**src/rtl/apb_slave_mem.sv**
```systemverilog
// -----------------------------------------------------------------------------
// apb_slave_mem
//   APB4 completer backed by a small word-addressed register memory. Each
//   transfer is latched in the setup phase and answered in the access phase
//   with registered PREADY / PRDATA / PSLVERR. Byte strobes select which lanes
//   a write updates. Misaligned addresses and word indices at or beyond DEPTH
//   return PSLVERR and leave memory untouched.
//
//   Build option:
//     APB_SLV_WAIT_EN  when defined, each transfer inserts WAIT_CYCLES wait
//                      states before PREADY is raised. Error responses use the
//                      same timing. When undefined, PREADY is raised in the
//                      first access cycle and no wait counter exists.
//
//   Ports:
//     PCLK     in   clock, all state on the rising edge
//     PRESETn  in   asynchronous active-low reset (clears memory as well)
//     PSEL     in   completer select
//     PENABLE  in   access-phase indicator
//     PWRITE   in   1 = write, 0 = read
//     PADDR    in   byte address [ADDR_WIDTH]
//     PWDATA   in   write data [DATA_WIDTH]
//     PSTRB    in   write byte strobes [DATA_WIDTH/8], ignored on reads
//     PRDATA   out  read data, registered, non-zero only in the ready cycle
//     PREADY   out  transfer complete, registered
//     PSLVERR  out  error response, registered, only in the ready cycle
// -----------------------------------------------------------------------------
module apb_slave_mem #(
  parameter int ADDR_WIDTH  = 8,
  parameter int DATA_WIDTH  = 32,
  parameter int DEPTH       = 64,
  parameter int WAIT_CYCLES = 2
) (
  input  logic                    PCLK,
  input  logic                    PRESETn,
  input  logic                    PSEL,
  input  logic                    PENABLE,
  input  logic                    PWRITE,
  input  logic [ADDR_WIDTH-1:0]   PADDR,
  input  logic [DATA_WIDTH-1:0]   PWDATA,
  input  logic [DATA_WIDTH/8-1:0] PSTRB,
  output logic [DATA_WIDTH-1:0]   PRDATA,
  output logic                    PREADY,
  output logic                    PSLVERR
);

  localparam int IDX_W = $clog2(DEPTH);
  localparam int NB    = DATA_WIDTH / 8;

  // Reject parameter sets the datapath cannot honour.
  if (DATA_WIDTH != 32 || WAIT_CYCLES < 0 || WAIT_CYCLES > 15 ||
      DEPTH < 2 || DEPTH > (1 << (ADDR_WIDTH - 2))) begin : g_param_check
    $error("apb_slave_mem: unsupported parameter combination");
  end

  typedef enum logic {
    IDLE   = 1'b0,
    ACCESS = 1'b1
  } state_t;

  state_t                  state_q;
  logic [IDX_W-1:0]        idx_q;
  logic                    write_q;
  logic [DATA_WIDTH-1:0]   wdata_q;
  logic [NB-1:0]           strb_q;
  logic                    err_q;
  logic [DATA_WIDTH-1:0]   prdata_q;
  logic                    pready_q;
  logic                    pslverr_q;
  logic [DATA_WIDTH-1:0]   mem_q [DEPTH];

  logic                    setup_phase;
  logic                    access_ok;
  logic                    addr_err;
  logic [IDX_W-1:0]        setup_idx;
  logic                    mem_we;

  assign setup_phase = PSEL & ~PENABLE;
  assign access_ok   = PSEL & PENABLE;

  // The full word index is compared against DEPTH before it is truncated to
  // the storage index, so out-of-range addresses can never alias a real word.
  assign addr_err  = (32'(PADDR[ADDR_WIDTH-1:2]) >= 32'(DEPTH)) || (PADDR[1:0] != 2'b00);
  assign setup_idx = PADDR[IDX_W+1:2];

  // pready_q is only ever high in ACCESS, so this is exactly the completion cycle.
  assign mem_we = (state_q == ACCESS) & access_ok & pready_q & write_q & ~err_q;

`ifdef APB_SLV_WAIT_EN
  localparam logic [3:0] WAIT_INIT = 4'(WAIT_CYCLES);
  logic [3:0] cnt_q;
`endif

  always_ff @(posedge PCLK or negedge PRESETn) begin
    if (!PRESETn) begin
      state_q   <= IDLE;
      idx_q     <= '0;
      write_q   <= 1'b0;
      wdata_q   <= '0;
      strb_q    <= '0;
      err_q     <= 1'b0;
      prdata_q  <= '0;
      pready_q  <= 1'b0;
      pslverr_q <= 1'b0;
`ifdef APB_SLV_WAIT_EN
      cnt_q     <= 4'd0;
`endif
    end else begin
      // Responses last exactly one cycle; every other cycle they read as zero.
      prdata_q  <= '0;
      pready_q  <= 1'b0;
      pslverr_q <= 1'b0;
      case (state_q)
        IDLE: begin
          if (setup_phase) begin
            state_q <= ACCESS;
            idx_q   <= setup_idx;
            write_q <= PWRITE;
            wdata_q <= PWDATA;
            strb_q  <= PSTRB;
            err_q   <= addr_err;
`ifdef APB_SLV_WAIT_EN
            cnt_q   <= WAIT_INIT;
            if (WAIT_INIT == 4'd0) begin
              pready_q  <= 1'b1;
              pslverr_q <= addr_err;
              prdata_q  <= (!addr_err && !PWRITE) ? mem_q[setup_idx] : '0;
            end
`else
            pready_q  <= 1'b1;
            pslverr_q <= addr_err;
            prdata_q  <= (!addr_err && !PWRITE) ? mem_q[setup_idx] : '0;
`endif
          end
        end
        ACCESS: begin
          if (!access_ok) begin
            // Requester dropped the transfer early: abandon it silently.
            state_q <= IDLE;
          end
`ifdef APB_SLV_WAIT_EN
          else if (cnt_q != 4'd0) begin
            cnt_q <= cnt_q - 4'd1;
            // Memory cannot change while this transfer is pending, so the
            // read can be taken from the latched index on the last wait cycle.
            if (cnt_q == 4'd1) begin
              pready_q  <= 1'b1;
              pslverr_q <= err_q;
              prdata_q  <= (!err_q && !write_q) ? mem_q[idx_q] : '0;
            end
          end
`endif
          else begin
            state_q <= IDLE;
          end
        end
        default: state_q <= IDLE;
      endcase
    end
  end

  always_ff @(posedge PCLK or negedge PRESETn) begin
    if (!PRESETn) begin
      for (int w = 0; w < DEPTH; w++) begin
        mem_q[w] <= '0;
      end
    end else if (mem_we) begin
      for (int b = 0; b < NB; b++) begin
        if (strb_q[b]) begin
          mem_q[idx_q][8*b +: 8] <= wdata_q[8*b +: 8];
        end
      end
    end
  end

  assign PRDATA  = prdata_q;
  assign PREADY  = pready_q;
  assign PSLVERR = pslverr_q;

endmodule

```
**config.mk**
```make
export PLATFORM = asap7
export DESIGN_NAME = apb_slave_mem
export DESIGN_NICKNAME = d
export VERILOG_FILES = /design/src/rtl/apb_slave_mem.sv
export SDC_FILE = /design/constraint.sdc
export NUM_CORES = 2
export LEC_CHECK = 0
export BUFFER_PORTS_ARGS = -buffer_cell BUFx4_ASAP7_75t_R
export CAP_MARGIN = 25
export CELL_PAD_IN_SITES_DETAIL_PLACEMENT = 2
export CELL_PAD_IN_SITES_GLOBAL_PLACEMENT = 2
export CORE_MARGIN = 1.5
export CORE_UTILIZATION = 48
export CORNER = WC
export DETAILED_ROUTE_END_ITERATION = 7
export GPL_TIMING_DRIVEN = 0
export PLACE_DENSITY_LB_ADDON = 0.3
export SLEW_MARGIN = 5
export SYNTH_ARGS = -nofsm -noshare
export SYNTH_HDL_FRONTEND = slang
export SYNTH_SLANG_ARGS = --single-unit
```
**constraint.sdc**
```tcl
# times in ps, capacitances in fF
create_clock -name PCLK -period 920 [get_ports PCLK]
set_clock_uncertainty 10 [all_clocks]
set_input_delay 276 -clock PCLK [delete_from_list [all_inputs] [get_ports PCLK]]
set_output_delay 276 -clock PCLK [all_outputs]
set_load 5 [all_outputs]
```
==> flow_summary.json <==
{
  "synth.distinct_cells": 37,
  "gp_routability_congestion": 0.786,
  "drt_iter0_markers": 6023,
  "drt-total-wl_mm": 99.8,
  "grt_pass1_vias": 123999,
  "drcViolationCount": 0,
  "critical_path_arrival_ps": 1104,
  "cts_tree": "built",
  "fillers": 22621,
  "clock-sinks": 2126,
  "grt_max_degree": 92,
  "cts_setup_buffers": 0,
  "hp-start": "mem_q[1405]$_DFFE_PN0P_",
  "cts-buffers-inserted": 136,
  "layout_setup_ws_ps": -62.6,
  "hold_ws_ps": 72.9,
  "dp_hpwl_mm": 69.2,
  "stdcell_count": 14755,
  "p_per_area_nw_per_um2": 2570,
  "htree_levels": 4,
  "hold_viol_final": 0,
  "crit_family": "buffers and inverters",
  "crit_type": "input port to flip-flop",
  "ff2ff_path_depth": 9,
  "yosys-top-cells-area": "DFFASRHQNx1 48%, NAND2x1 8.6%, AOI21x1 8.4%",
  "dr.pass1.iters": 8,
  "outcome": "finished with violations",
  "hold_end": "mem_q[1405]$_DFFE_PN0P_",
  "reg2reg_slack_ps": 139,
  "wl_m3_mm": 40.4,
  "wl_m4_mm": 25.0,
  "rr_startpoint": "idx_q[1]$_DFFE_PN0P_",
  "clockBufferDepth": 4,
  "syn_area_sq_um": 1680,
  "worstSkewPairLatency_ps": 176,
  "port_buffers": 79,
  "initial_core_util_pct": 48.2,
  "area_growth_pct": 12.5,
  "crit_buf_inv": 7,
  "yosys_warnings": 1,
  "cp.required_ps": 1041,
  "critPathMaxFanout": 10,
  "design_area_sq_um": 1890,
  "slowest_stage": "NAND2x1",
  "synth-async-reset-ratio_pct": 100,
  "max_slew_margin_pct": -8.92,
  "num_io_pins": 83,
  "path_cells": "BUFx2 -> INVx2 -> BUFx6f -> BUFx2 -> BUFx2 -> NAND2x1 -> BUFx6f -> BUFx6f -> AO21x1 -> AO33x2 -> OA21x2",
  "grt.overflow.total": 0,
  "placed_area_sq_um": 1810,
  "nNetsFinal": 14051,
  "end_kind": "flip-flop",
  "syn_avg_cell_area_sq_um": 0.145,
  "worstMarginPinSlew_ps": 349,
  "min_path_type": "flip-flop to flip-flop",
  "clk_pin_slew_ps": 22,
  "die_x_um": 62.1,
  "row_count": 218,
  "num_vias": 156210,
  "setup_viol": 10,
  "wl_m2_mm": 21.6,
  "coreArea_sq_um": 3480,
  "routedWlPerCell_um": 6.77,
  "netlist_instances": 11609,
  "violations": "max-slew violations, negative setup slack",
  "globalRouteTotalUtil_pct": 29.5,
  "irDropWorstVdd_uv": 2590,
  "highest_layer": "M7",
  "clock-root-buffer": "BUFx16f",
  "postLayoutCoreUtil_pct": 54.3,
  "synth_common_cells": "2126 x DFFASRHQNx1, 1653 x NAND2x1, 1255 x AND2x2, 1216 x AOI21x1, 937 x BUFx2",
  "p_leak_uw": 21.0,
  "fmax_mhz": 1020,
  "post-route-period-util_pct": 107,
  "die-area_sq_um": 3860,
  "ys_seq_elements": 2126,
  "whs_path_depth": 1,
  "placed_cells": 14518,
  "drv_cap": 0,
  "rsz0062_at_grt": "false",
  "diodes": 0,
  "routed_via_density": 10.6,
  "ant_nets": 0,
  "synth_area_leader_cell": "DFFASRHQNx1",
  "synth_seq_area_share_pct": 48.0,
  "drv_slew": 69,
  "synth.most_common_cell": "DFFASRHQNx1",
  "die_h_um": 62.1,
  "synth_top_area_share_pct": 48.0,
  "grt_pass1_wl_mm": 123,
  "drive_gt1_share_pct": 33.5,
  "synth_ff_type": "DFFASRHQNx1",
  "fin_crit_ps": 983,
  "cp_slowest_stage_delay_ps": 142,
  "r2r_end": "mem_q[1718]$_DFFE_PN0P_",
  "start_kind": "input port"
}
-- area by class of cell --
cell class / instances / area (sq um) / share of cell area, %
buffer: 1098 / 83.2 / 4.40
clock buffer: 208 / 70.0 / 3.71
clock inverter: 27 / 3.88 / 0.205
inverter: 775 / 33.9 / 1.80
multi-input combinational: 7609 / 756 / 40.0
sequential: 2126 / 806 / 42.7
tap: 656 / 19.1 / 1.01
tie: 2126 / 93.0 / 4.92
timing repair buffer: 130 / 23.6 / 1.25
-- through the flow --
stage / setup WS [ps] / setup TNS, ps / total power (uW)
final: -62.6 / -200 / 4860
after global routing: 16.9 / 0 / 4830
after CTS: 21.3 / 0 / 4720
after detailed placement: -167 / -2694 / 2590
after global placement: -3395 / -6504960 / 2690
after floorplan: 232 / 0 / 2200
-- worst reg2reg max path, stage delays in order (launching register included) --
cell and delay [ps]:
DFFASRHQNx1 81, BUFx3 41, INVx1 47, AND3x1 39
BUFx3 48, NAND2x1 171, NOR2x1 136, BUFx2 97
NAND2x1 36, OA21x2 36
-- how the worst max path moves through the flow --
stage                                         end  cells past startpoint  slack [ps]     start
final                        PRDATA[21]$_DFF_PN0_                     11         -63  PADDR[5]
after global routing         PRDATA[21]$_DFF_PN0_                     11          17  PADDR[5]
after CTS                    PRDATA[13]$_DFF_PN0_                      9          21  PADDR[5]
after detailed placement     PRDATA[13]$_DFF_PN0_                      9        -167  PADDR[5]
after global placement     mem_q[770]$_DFFE_PN0P_                      1       -3395   PRESETn
after floorplan           mem_q[1854]$_DFFE_PN0P_                      9         232      PSEL
-- flip-flops by register name, summed over array words and instances (netlist names) --
signal	count
PRDATA	32
PREADY	1
strb_q	4
wdata_q	32
err_q	1
mem_q	2048
write_q	1
PSLVERR	1
idx_q	6
-- where the power goes --
group | internal, uW | switching [uW] | total (uW)
clock network | 1340 | 873 | 2220
registers | 1680 | 21.3 | 1710
logic | 208 | 710 | 932
-- cells by family after synthesis --
| logic type | after synthesis | synth area share [%] |
|---|---|---|
| buf+inv | 1873 | 6.97 |
| simple gates | 4097 | 21.5 |
| flops | 2126 | 48.0 |
| other cells | 1 | 0.00260 |
| compound gates | 3512 | 23.6 |
-- cell usage in the layout, fill, tap and decap left out, types with 92 or more instances in the layout --
cell type    count
TIEHIx1       2126
BUFx2          954
AND2x2        1255
AO21x1         327
DFFASRHQNx1   2126
OR3x1          430
OA211x2        833
AOI211x1        92
NAND2x1       1652
AOI21x1       1216
OR2x2          203
AND3x1         344
INVx1          773
OA21x2         895
NOR2x1         101
BUFx24         151
BUFx3          145
-- routing by layer --
layer,track usage [%],up-vias
M1,-,41411
M2,50.1,86296
M3,51.0,22259
M4,27.8,5195
M5,19.2,1000
M6,1.15,49
M7,0.176,-
-- what timing repair did --
item,CTS,global route
hold buffers,0,0
setup endpoints to repair,0,3
resized for setup,0,1
Power figures use the tool's default switching activity.
